[src/rtl/csel_pkg.sv]
// rtl/csel_pkg.sv - shared constants, dimension helper and stage-register type for csel_pipe_adder
package csel_pkg;

    // Widest operand a stage register can carry; narrower instances zero-pad.
    localparam int MAX_W = 64;

    typedef struct packed {
        int nblk;
        int lat;
    } csel_dims_t;

    function automatic csel_dims_t csel_dims(input int width, input int block_w, input int blk_per_stg);
        csel_dims_t d;
        d.nblk = (block_w > 0) ? width / block_w : 1;
        d.lat  = (blk_per_stg > 0 && d.nblk >= blk_per_stg) ? d.nblk / blk_per_stg : 1;
        return d;
    endfunction

    typedef struct packed {
        logic [MAX_W-1:0] sum;
        logic [MAX_W-1:0] a;
        logic [MAX_W-1:0] b;
        logic             carry;
        logic             msb_carry;
        logic             ovf;
        logic             valid;
    } csel_stage_t;

endpackage

[src/rtl/csel_block.sv]
// rtl/csel_block.sv - BLOCK_W-bit dual-ripple carry-select cell
module csel_block #(
    parameter int BLOCK_W = 4
) (
    input  logic [BLOCK_W-1:0] a,
    input  logic [BLOCK_W-1:0] b,
    input  logic               cin,
    output logic [BLOCK_W-1:0] s,
    output logic               cout
);

    logic [BLOCK_W-1:0] s0;
    logic [BLOCK_W-1:0] s1;
    logic               c0;
    logic               c1;

    always_comb begin
        s0 = '0;
        s1 = '0;
        c0 = 1'b0;
        c1 = 1'b1;
        for (int i = 0; i < BLOCK_W; i++) begin
            s0[i] = a[i] ^ b[i] ^ c0;
            c0    = (a[i] & b[i]) | (c0 & (a[i] ^ b[i]));
            s1[i] = a[i] ^ b[i] ^ c1;
            c1    = (a[i] & b[i]) | (c1 & (a[i] ^ b[i]));
        end
    end

    assign s    = cin ? s1 : s0;
    assign cout = cin ? c1 : c0;

endmodule

[src/rtl/csel_pipe_adder.sv]
// rtl/csel_pipe_adder.sv - pipelined carry-select adder/subtractor with valid/ready handshake
module csel_pipe_adder
    import csel_pkg::*;
#(
    parameter int WIDTH       = 32,
    parameter int BLOCK_W     = 4,
    parameter int BLK_PER_STG = 2
) (
    input  logic             clk,
    input  logic             rst_n,
    input  logic             in_valid,
    output logic             in_ready,
    input  logic [WIDTH-1:0] a,
    input  logic [WIDTH-1:0] b,
    input  logic             cin,
    input  logic             sub,
    output logic             out_valid,
    input  logic             out_ready,
    output logic [WIDTH-1:0] sum,
    output logic             cout,
    output logic             ovf
);

    localparam csel_dims_t DIMS = csel_dims(WIDTH, BLOCK_W, BLK_PER_STG);
    localparam int NBLK = DIMS.nblk;
    localparam int LAT  = DIMS.lat;

    if (WIDTH < 1 || BLOCK_W < 1 || BLK_PER_STG < 1 || WIDTH > MAX_W ||
        (WIDTH % BLOCK_W) != 0 || ((WIDTH / BLOCK_W) % BLK_PER_STG) != 0) begin : g_bad_params
        $error("csel_pipe_adder: illegal WIDTH/BLOCK_W/BLK_PER_STG combination");
    end

    logic [WIDTH-1:0]   b_eff;
    logic               c_eff;
    logic [LAT:0]       rdy;
    logic [BLOCK_W-1:0] blk_s [NBLK];
    logic [NBLK-1:0]    blk_co;
    csel_stage_t        stg_q [LAT];

    assign b_eff    = sub ? ~b : b;
    assign c_eff    = sub | cin;
    assign rdy[LAT] = out_ready;
    assign in_ready = rdy[0];

    for (genvar k = 0; k < LAT; k++) begin : g_stg
        localparam bit LAST = (k == LAT - 1);

        logic [WIDTH-1:0] op_a;
        logic [WIDTH-1:0] op_b;
        logic [WIDTH-1:0] sum_prev;
        logic [WIDTH-1:0] sum_new;
        logic             op_c;
        logic             up_valid;
        logic             stg_carry;
        logic             msb_c;
        logic             unused_stg;
        csel_stage_t      st_d;
        csel_stage_t      st_q;

        if (k == 0) begin : g_first
            assign op_a     = a;
            assign op_b     = b_eff;
            assign op_c     = c_eff;
            assign sum_prev = '0;
            assign up_valid = in_valid;
        end else begin : g_next
            assign op_a     = stg_q[k-1].a[WIDTH-1:0];
            assign op_b     = stg_q[k-1].b[WIDTH-1:0];
            assign op_c     = stg_q[k-1].carry;
            assign sum_prev = stg_q[k-1].sum[WIDTH-1:0];
            assign up_valid = stg_q[k-1].valid;
        end

        for (genvar j = 0; j < BLK_PER_STG; j++) begin : g_blk
            localparam int BI = k * BLK_PER_STG + j;
            logic blk_cin;
            if (j == 0) begin : g_cin_stage
                assign blk_cin = op_c;
            end else begin : g_cin_chain
                assign blk_cin = blk_co[BI-1];
            end
            csel_block #(.BLOCK_W(BLOCK_W)) u_blk (
                .a    (op_a[BI*BLOCK_W +: BLOCK_W]),
                .b    (op_b[BI*BLOCK_W +: BLOCK_W]),
                .cin  (blk_cin),
                .s    (blk_s[BI]),
                .cout (blk_co[BI])
            );
        end

        always_comb begin
            sum_new = sum_prev;
            for (int j = 0; j < BLK_PER_STG; j++) begin
                sum_new[(k*BLK_PER_STG+j)*BLOCK_W +: BLOCK_W] = blk_s[k*BLK_PER_STG+j];
            end
        end

        assign stg_carry = blk_co[k*BLK_PER_STG+BLK_PER_STG-1];
        // Carry into the MSB, recovered from the MSB sum bit and its operands.
        assign msb_c     = sum_new[WIDTH-1] ^ op_a[WIDTH-1] ^ op_b[WIDTH-1];

        // Data fields only load with a valid transfer so bubbles leave outputs steady.
        always_comb begin
            st_d = st_q;
            if (rdy[k]) begin
                st_d.valid = up_valid;
                if (up_valid) begin
                    st_d.sum       = MAX_W'(sum_new);
                    st_d.a         = MAX_W'(op_a);
                    st_d.b         = MAX_W'(op_b);
                    st_d.carry     = stg_carry;
                    st_d.msb_carry = LAST ? msb_c : 1'b0;
                    st_d.ovf       = LAST ? (msb_c ^ stg_carry) : 1'b0;
                end
            end
        end

        always_ff @(posedge clk or negedge rst_n) begin
            if (!rst_n) begin
                st_q <= '0;
            end else begin
                st_q <= st_d;
            end
        end

        assign stg_q[k]   = st_q;
        assign rdy[k]     = ~st_q.valid | rdy[k+1];
        assign unused_stg = ^st_q;
    end

    assign out_valid = stg_q[LAT-1].valid;
    assign sum       = stg_q[LAT-1].sum[WIDTH-1:0];
    assign cout      = stg_q[LAT-1].carry;
    assign ovf       = stg_q[LAT-1].ovf;

endmodule
[config.mk]
export PLATFORM = asap7
export DESIGN_NAME = csel_pipe_adder
export DESIGN_NICKNAME = d
export VERILOG_FILES = /design/src/rtl/csel_pkg.sv /design/src/rtl/csel_block.sv /design/src/rtl/csel_pipe_adder.sv
export SDC_FILE = /design/constraint.sdc
export NUM_CORES = 1
export LEC_CHECK = 0
export BUFFER_PORTS_ARGS = -buffer_cell BUFx4_ASAP7_75t_R
export CORE_MARGIN = 0.75
export CORE_UTILIZATION = 35
export CORNER = WC
export DETAILED_ROUTE_END_ITERATION = 10
export PLACE_DENSITY = 0.61
export SETUP_SLACK_MARGIN = 15.0
export SYNTH_ARGS = -nofsm -noshare
export SYNTH_HDL_FRONTEND = slang
export SYNTH_HIERARCHICAL = 1
export SYNTH_MINIMUM_KEEP_SIZE = 0
export SYNTH_SLANG_ARGS = --single-unit
[constraint.sdc]
# times in ps, capacitances in fF
create_clock -name clk -period 950 [get_ports clk]
set_input_delay 142.5 -clock clk [delete_from_list [all_inputs] [get_ports clk]]
set_output_delay 142.5 -clock clk [all_outputs]
set_load 1 [all_outputs]
==> results of run 1 <==
where the power goes:
| part | internal [W] | switching (W) | total (W) |
|---|---|---|---|
| logic | 0.000129 | 0.000115 | 0.000245 |
| registers | 0.000252 | 0.0000364 | 0.000289 |
| clock network | 0.0000774 | 0.0000649 | 0.000142 |
| total | 0.000459 | 0.000217 | 0.000676 |
cells by family (layout without fill, tap and decap cells):
| kind of cell | after synthesis | in the layout | synth area share (%) |
|---|---|---|---|
| AND/OR/NAND/NOR | 145 | 145 | 9.64 |
| buffers and inverters | 213 | 302 | 9.12 |
| AO/OA/AOI/OAI | 231 | 231 | 18.4 |
| other | 1 | 185 | 0.0325 |
| flip-flops | 185 | 185 | 52.1 |
| adder cells (fa/ha/maj) | 32 | 32 | 4.42 |
| XOR/XNOR | 51 | 51 | 6.25 |
synth_stat cells:
cell type,instances
XNOR2x2,19
OA21x2,42
INVx1,153
AO21x2,14
BUFx12f,2
AND2x4,1
OR4x1,1
NAND2x2,3
MAJx2,8
XOR2x2,16
BUFx6f,8
AND3x1,115
OR3x2,1
BUFx2,37
BUFx3,11
BUFx4f,2
XNOR2x1,16
OAI21x1,1
TIEHIx1,1
AO21x1,45
AOI21x1,129
DFFASRHQNx1,185
OR5x1,1
NAND2x1,3
OR3x1,17
OR2x2,1
FAx1,24
NOR2x1,2
worst min path at each step:
stage / startpoint / end / slack, ps / cells after the start
after floorplan: g_stg[0].st_q[35]$_DFFE_PN0P_ / g_stg[0].st_q[35]$_DFFE_PN0P_ / 80 / 1
after global routing: rst_n / sum[19]$_DFFE_PN0P_ / 15 / 1
after detailed placement: g_stg[0].st_q[22]$_DFFE_PN0P_ / g_stg[0].st_q[22]$_DFFE_PN0P_ / 84 / 1
after CTS: rst_n / sum[19]$_DFFE_PN0P_ / 30 / 1
final: rst_n / sum[19]$_DFFE_PN0P_ / 23 / 1
after global placement: g_stg[1].st_q[99]$_DFFE_PN0P_ / g_stg[1].st_q[99]$_DFFE_PN0P_ / 83 / 1
layout by cell type (no fill, tap or decap):
master	n
OR3x1	17
XNOR2x2	19
MAJx2	8
OAI21x1	1
AO21x1	45
AOI21x1	129
OR4x1	1
OR3x2	1
BUFx3	3
TIEHIx1	185
CKINVDCx5p33	1
BUFx8	4
INVx2	2
NAND2x1	3
FAx1	24
BUFx4	105
XOR2x2	16
OA21x2	42
BUFx2	10
INVx6	1
OR5x1	1
XNOR2x1	16
NOR2x1	2
DFFASRHQNx1	185
INVx1	151
INVx4	3
OR2x2	1
NAND2x2	3
AO21x2	14
AND2x4	1
BUFx10	18
AND3x1	115
INVx3	3
BUFx6f	1
registers in the layout, summed over array words and instances, names as in the netlist:
register,flops
ovf,1
g_stg.up_valid,3
g_stg.st_q,144
out_valid,1
cout,1
g_stg.g_blk.blk_cin,3
sum,32
metal layers:
metal	GRT usage (%)	wire [microns]
M6	0	0
M2	18.2	1120
M3	11.9	1060
M7	0	0
M5	1.64	55
M4	1.77	136
final cells by class:
type / instances / area, sq um / area share (%)
clock buffers: 23 / 4.37 / 2.76
clock inverters: 8 / 0.919 / 0.580
inverters: 153 / 6.72 / 4.24
flip-flops and latches: 185 / 70.1 / 44.3
repair buffers: 118 / 11.9 / 7.48
multi-input cells: 459 / 52.2 / 32.9
well taps: 144 / 4.20 / 2.65
tie cells: 185 / 8.09 / 5.11
metrics by stage:
step                      power [W]  std cells  worst slack (ps)
final                      0.000676       1275               172
after global routing       0.000706       1275               133
after CTS                  0.000683       1275               167
after detailed placement   0.000542       1244               143
after global placement     0.000539       1244               145
after floorplan            0.000485       1042               138
==> results_dict.tcl, run 1 <==
set metrics [dict create \
    start_util_pct 35.3 \
    final_core_util_pct 41.6 \
    synth_area_per_cell_sq_um 0.157 \
    crit_top_cell "INVx1" \
    setup_viol 0 \
    endpoint_kind "register" \
    rr_startpoint "g_stg[2].st_q[28]$_DFFE_PN0P_" \
    num_rows 72 \
    postCtsSetupBuffers 0 \
    crit_required_ps 1036 \
    root_buffer "BUFx4" \
    synth_seq_cells 185 \
    cts_buffer_depth 2 \
    ys_seq_area_share_pct 52.1 \
    hp-class "in2async" \
    grt_setup_unrepaired "false" \
    port_buffers 105 \
    numCtsBuffers 17 \
    yosys.area.top_type_share_pct 52.1 \
    ys_top_cells_by_area "DFFASRHQNx1, AOI21x1, AND3x1" \
    fin_crit_ps 778 \
    grt_pass1_wl_microns 3960 \
    clk_latency_ps 126 \
    wl_per_cell_microns 1.86 \
    cts_resized 0 \
    die_w_microns 21.1 \
    critical_path_arrival_ps 865 \
    fmax_ghz 1.28 \
    grt_pass1_vias 7504 \
    ir_worst_vdd_mv 1.47 \
    startpoint "g_stg[2].st_q[28]$_DFFE_PN0P_" \
    postCtsHoldBufs 0 \
    yosys.cell_types.count 28 \
    nets 1213 \
    drt-pass1-iter-count 3 \
    drt_wl_total_microns 2370 \
    die_y_microns 21.1 \
    rrSetupSlack_ps 172 \
    diodes 0 \
    layout-drive-gt1-share_pct 22.6 \
    cpMaxStageDelayCell "DFFASRHQNx1" \
    tns_ps 0 \
    finClkSkew_ps 8.83 \
    cts_max_level 4 \
    cts.reportedPaths.clkPinSlew_ps 26 \
    netlist_area_sq_um 135 \
    hold_viol 0 \
    synth_warnings 40 \
    placed_area_sq_um 153 \
    grt.total_usage_pct 6.76 \
    cp_max_fo 2 \
    hold_slack_ps 23.2 \
    max_slew_margin_pct 24.2 \
    critPathBufInv 7 \
    syn_to_final_growth_pct 17.7 \
    n_fill_cell 1931 \
    period_share_pct 81.9 \
    p_per_area_nw_per_um2 4270 \
    synth_top_area_cell "DFFASRHQNx1" \
    critPathCapture "ovf$_DFFE_PN0P_" \
    grt_start_max_net_pins 83 \
    path_delay_family "adder cells" \
    design_area_sq_um 158 \
    grt.overflow.total 0 \
    routed_via_density 6.23 \
    r2r_cells 18 \
    ant_nets 0 \
    maxSlewViolCount 0 \
    hpwl_microns 1740 \
    core_area_sq_um 381 \
    worst_pin_slew_ps 243 \
    power_leakage_nw 1320 \
    vias 7942 \
    drtIter0Drc 222 \
    r2r-end "ovf$_DFFE_PN0P_" \
    cts.sinks 185 \
    status "finished, final reports clean" \
    gp_congestion 0.525 \
    cts_tree "done" \
    synth_cells 858 \
    boundaryPins 106 \
    drc_errors 0 \
    path_class "reg2reg" \
    slowest_delay_ps 95 \
    path_cells "INVx1, MAJx2, FAx1, INVx1, FAx1, INVx1, FAx1, INVx1, MAJx2, FAx1, INVx1, FAx1, INVx1, FAx1, INVx1, XNOR2x2, XNOR2x2, AOI21x1" \
    cp.depth 18 \
    maxCapViolations 0 \
    crit_path_start_kind "register" \
    dieArea_sq_um 446 \
]
No activity file was read; power rests on OpenSTA's default activity.
==> run 2: changes to the inputs <==
Clock period 950 ps to 770 ps, I/O delays scaled along.
==> results_dict.tcl, run 2 (same netlist as run 1, synthesis figures left out) <==
set metrics [dict create \
    status "finished, final reports clean" \
    diodes 0 \
    period_share_pct 96.9 \
    most-common-layout-cells "DFFASRHQNx1, TIEHIx1, INVx1, AOI21x1, AND3x1" \
    hp-class "in2reg" \
    path_class "reg2reg" \
    boundaryPins 106 \
    n_fill_cell 1904 \
    hold_viol 0 \
    cts.reportedPaths.clkPinSlew_ps 25 \
    grt_start_max_net_pins 86 \
    critical_path_arrival_ps 834 \
    grt.overflow.total 0 \
    regArea_sq_um 70.1 \
    slowest_delay_ps 89 \
    placed_area_sq_um 154 \
    vias 8173 \
    die_y_microns 21.1 \
    cts_max_level 4 \
    setup_viol 0 \
    num_rows 72 \
    max_slew_margin_pct 21.5 \
    gp_congestion 0.548 \
    fin_crit_ps 746 \
    die_w_microns 21.1 \
    hpwl_microns 1770 \
    numCtsBuffers 17 \
    cpMaxStageDelayCell "DFFASRHQNx1" \
    regMostFlops "g_stg.st_q" \
    endpoint_kind "register" \
    crit_top_cell "INVx1" \
    drtIter0Drc 217 \
    port_buffers 105 \
    multi_input_comb_area_sq_um 52.2 \
    grt_setup_unrepaired "true" \
    drc_errors 0 \
    nets 1227 \
    finClkSkew_ps 9.36 \
    core_area_sq_um 381 \
    drt_wl_total_microns 2420 \
    path_cells "INVx1, MAJx2, FAx1, INVx1, FAx1, INVx1, FAx1, INVx1, MAJx2, FAx1, INVx1, FAx1, INVx1, FAx1, INVx1, XNOR2x2, XNOR2x2, AOI21x1" \
    syn_to_final_growth_pct 18.5 \
    largest_reg_flops 144 \
    drt-pass1-iter-count 3 \
    layout-drive-gt1-share_pct 23.7 \
    grt_pass1_wl_microns 4020 \
    root_buffer "BUFx4" \
    tns_ps 0 \
    maxSlewViolCount 0 \
    crit_path_start_kind "register" \
    path_delay_family "adder cells" \
    hold_path_depth 2 \
    r2r_cells 18 \
    cts_buffer_depth 2 \
    maxCapViolations 0 \
    cp.depth 18 \
    design_area_sq_um 160 \
    cp_max_fo 2 \
    critPathBufInv 7 \
    hold_slack_ps 13.9 \
    wl_per_cell_microns 1.88 \
    ir_worst_vdd_mv 1.59 \
    p_per_area_nw_per_um2 5300 \
    ant_nets 0 \
    cts.sinks 185 \
    worst_pin_slew_ps 251 \
    routed_via_density 6.34 \
    grt_pass1_vias 7588 \
    power_leakage_nw 1340 \
    crit_required_ps 858 \
    clk_latency_ps 128 \
    dieArea_sq_um 446 \
    grt.total_usage_pct 6.85 \
    start_util_pct 35.3 \
    fmax_ghz 1.34 \
    cts_tree "done" \
]
[run 2: final timing paths]
path | end | slack, ps | startpoint
max | ovf$_DFFE_PN0P_ | 24 | g_stg[2].st_q[92]$_DFFE_PN0P_
min | out_valid$_DFFE_PN0P_ | 14 | out_ready
max reg2reg | ovf$_DFFE_PN0P_ | 24 | g_stg[2].st_q[92]$_DFFE_PN0P_
min reg2reg | g_stg[1].st_q[35]$_DFFE_PN0P_ | 83 | g_stg[1].st_q[35]$_DFFE_PN0P_
max in group asynchronous | g_stg[1].st_q[136]$_DFFE_PN0P_ | 559 | rst_n
min in group asynchronous | sum[19]$_DFFE_PN0P_ | 17 | rst_n
[run 2: cell type report]
cell class                      count  share of cell area, %
Multi-Input combinational cell    459                   32.7
Sequential cell                   185                   44.0
Tap cell                          144                   2.63
Tie cell                          185                   5.07
Clock inverter                      7                  0.402
Timing Repair Buffer              132                   8.10
Inverter                          153                   4.22
Clock buffer                       25                   2.93
[run 2: power breakdown]
| part | total [W] | internal [W] | switching [W] | leakage [nW] |
|---|---|---|---|---|
| logic | 0.000308 | 0.000163 | 0.000145 | 761 |
| registers | 0.000356 | 0.000311 | 0.0000446 | 477 |
| clock network | 0.000182 | 0.000101 | 0.0000804 | 106 |
[run 2: repair_timing]
item / CTS / global route
hold buffers: 0 / 1
gates resized for setup: 0 / 1
pin swaps: 0 / 1
setup endpoints to repair: 1 / 2
hold endpoints to repair: 0 / 4
setup buffers: 1 / 3
[run 2: worst reg2reg max path: stages (launching register included)]
cell         delay, ps
DFFASRHQNx1         89
INVx1               27
MAJx2               47
FAx1                31
INVx1               27
FAx1                33
INVx1               26
FAx1                33
INVx1               27
MAJx2               48
FAx1                30
INVx1               26
FAx1                33
INVx1               27
FAx1                61
INVx1               27
XNOR2x2             58
XNOR2x2             42
AOI21x1             17
[run 2: metal layers]
| metal | GRT usage [%] | up-vias | routed length (microns) |
|---|---|---|---|
| M2 | 17.9 | 4701 | 1080 |
| M6 | 0 | 0 | 0 |
| M1 | - | 3043 | - |
| M4 | 2.05 | 63 | 187 |
| M7 | 0 | - | 0 |
| M3 | 12.3 | 366 | 1100 |
| M5 | 1.72 | 0 | 57 |
[run 2: stage by stage]
stage	setup WS, ps	cells	util (%)	total power, W
after CTS	15.7	1286	41.8	0.000852
after detailed placement	-5.76	1253	40.4	0.000672
after global routing	-18.7	1290	41.9	0.000883
final	24.2	1290	41.9	0.000846
after floorplan	16.7	1042	-	0.000599
after global placement	-6.67	1253	40.4	0.000668
==> run 3: changes to the inputs <==
Settings changed: MAX_ROUTING_LAYER set to M5.
==> results_dict.tcl, run 3 (same netlist as run 1, synthesis figures left out) <==
set metrics [dict create \
    gp_congestion 0.586 \
    clk_latency_ps 127 \
    startpoint "g_stg[2].st_q[92]$_DFFE_PN0P_" \
    die_y_microns 21.1 \
    grt.total_usage_pct 8.96 \
    crit_required_ps 858 \
    start_util_pct 35.3 \
    setup_ws_ps 23.1 \
    ir_worst_vdd_mv 1.53 \
    nets 1227 \
    grt_pass1_wl_microns 4060 \
    setup_viol 0 \
    cts.sinks 185 \
    fin_crit_ps 747 \
    status "finished, final reports clean" \
    most-common-layout-cells "DFFASRHQNx1, TIEHIx1, INVx1, AOI21x1, AND3x1" \
    rrSetupSlack_ps 23 \
    p_per_area_nw_per_um2 5250 \
    maxCapViolations 0 \
    finalPower_w 0.000840 \
    critical_path_arrival_ps 835 \
    cts_buffer_depth 2 \
    fmax_ghz 1.34 \
    num_rows 72 \
    regMostFlops "g_stg.st_q" \
    hpwl_microns 1760 \
    cts_tree "done" \
    drtIter0Drc 171 \
    drc_errors 0 \
    grt_setup_unrepaired "true" \
    critPathCapture "ovf$_DFFE_PN0P_" \
    cp_max_fo 2 \
    rr_startpoint "g_stg[2].st_q[92]$_DFFE_PN0P_" \
    drt-pass1-iter-count 3 \
    port_buffers 105 \
    dieArea_sq_um 446 \
    die_w_microns 21.1 \
    syn_to_final_growth_pct 19.0 \
    maxSlewViolCount 0 \
    wl_per_cell_microns 1.87 \
    hp-class "in2reg" \
    numCtsBuffers 17 \
    grt_pass1_vias 7641 \
    cts_max_level 4 \
    layout-drive-gt1-share_pct 23.6 \
    dp_slack_ps -4.07 \
    hold_viol 0 \
    root_buffer "BUFx4" \
    drt_wl_total_microns 2420 \
    routed_via_density 6.22 \
    grt_start_max_net_pins 77 \
    power_leakage_nw 1340 \
    r2r_cells 18 \
    cts_resized 0 \
    worst_pin_slew_ps 242 \
    core_area_sq_um 381 \
    boundaryPins 106 \
    endpoint_kind "register" \
    max_slew_margin_pct 24.3 \
    period_share_pct 97.0 \
    crit_path_start_kind "register" \
    grt.overflow.total 0 \
    largest_reg_flops 144 \
    vias 8019 \
    finClkSkew_ps 8.98 \
    ant_nets 0 \
    n_fill_cell 1895 \
    r2r-end "ovf$_DFFE_PN0P_" \
    diodes 0 \
    cts.reportedPaths.clkPinSlew_ps 27 \
    tns_ps 0 \
    path_class "reg2reg" \
]
## run 3: cell type report
| cell class | instances | area [sq um] | area share, % |
|---|---|---|---|
| repair buffers | 132 | 12.9 | 8.07 |
| flip-flops and latches | 185 | 70.1 | 43.8 |
| clock inverters | 13 | 2.13 | 1.33 |
| multi-input cells | 459 | 52.2 | 32.6 |
| tie cells | 185 | 8.09 | 5.05 |
| inverters | 153 | 6.72 | 4.20 |
| clock buffers | 19 | 3.78 | 2.36 |
| well taps | 144 | 4.20 | 2.62 |
## run 3: per-layer routing
metal | wire length [microns] | GRT usage [%]
M7 | 0 | -
M6 | 0 | -
M5 | 55 | 1.74
M4 | 167 | 1.97
M3 | 1100 | 12.5
M2 | 1090 | 17.9
## run 3: how the worst min path moves through the flow
stage | cells after the start | endpoint | start
2_1_floorplan | 1 | g_stg[0].st_q[35]$_DFFE_PN0P_ | g_stg[0].st_q[35]$_DFFE_PN0P_
3_3_place_gp | 1 | g_stg[1].st_q[135]$_DFFE_PN0P_ | g_stg[1].st_q[135]$_DFFE_PN0P_
3_5_place_dp | 1 | g_stg[1].st_q[95]$_DFFE_PN0P_ | g_stg[1].st_q[95]$_DFFE_PN0P_
4_1_cts | 1 | sum[21]$_DFFE_PN0P_ | rst_n
5_1_grt | 2 | out_valid$_DFFE_PN0P_ | out_ready
6_report | 2 | out_valid$_DFFE_PN0P_ | out_ready
## run 3: metrics by stage
| stage | hold slack, ps | cell area, sq um | instances | utilization (%) |
|---|---|---|---|---|
| finish | 15.3 | 160 | 1290 | 42.0 |
| global route | 7.56 | 160 | 1290 | 42.0 |
| CTS | 5.62 | 160 | 1286 | 41.9 |
| detailed placement | 83.8 | 154 | 1253 | 40.4 |
| global placement | 83.3 | 154 | 1253 | 40.4 |
| floorplan | 79.6 | 143 | 1042 | - |
## run 3: report_power, final
part	total [W]	switching [W]	internal (W)
combinational	0.000308	0.000145	0.000162
sequential	0.000356	0.0000445	0.000311
clock	0.000176	0.0000874	0.0000883
## run 3: repair_timing
item	4_1_cts	5_1_grt
endpoints found under the setup margin	1	3
setup buffers	1	3
gates cloned	0	0
pin swaps	0	2
hold endpoints to repair	0	1
hold buffers	0	1
## run 3: critical path, cell delays in order, from the launching register on
cell	delay, ps
DFFASRHQNx1	90
INVx1	27
MAJx2	47
FAx1	31
INVx1	26
FAx1	33
INVx1	27
FAx1	33
INVx1	27
MAJx2	48
FAx1	30
INVx1	26
FAx1	33
INVx1	26
FAx1	60
INVx1	26
XNOR2x2	58
XNOR2x2	42
AOI21x1	17
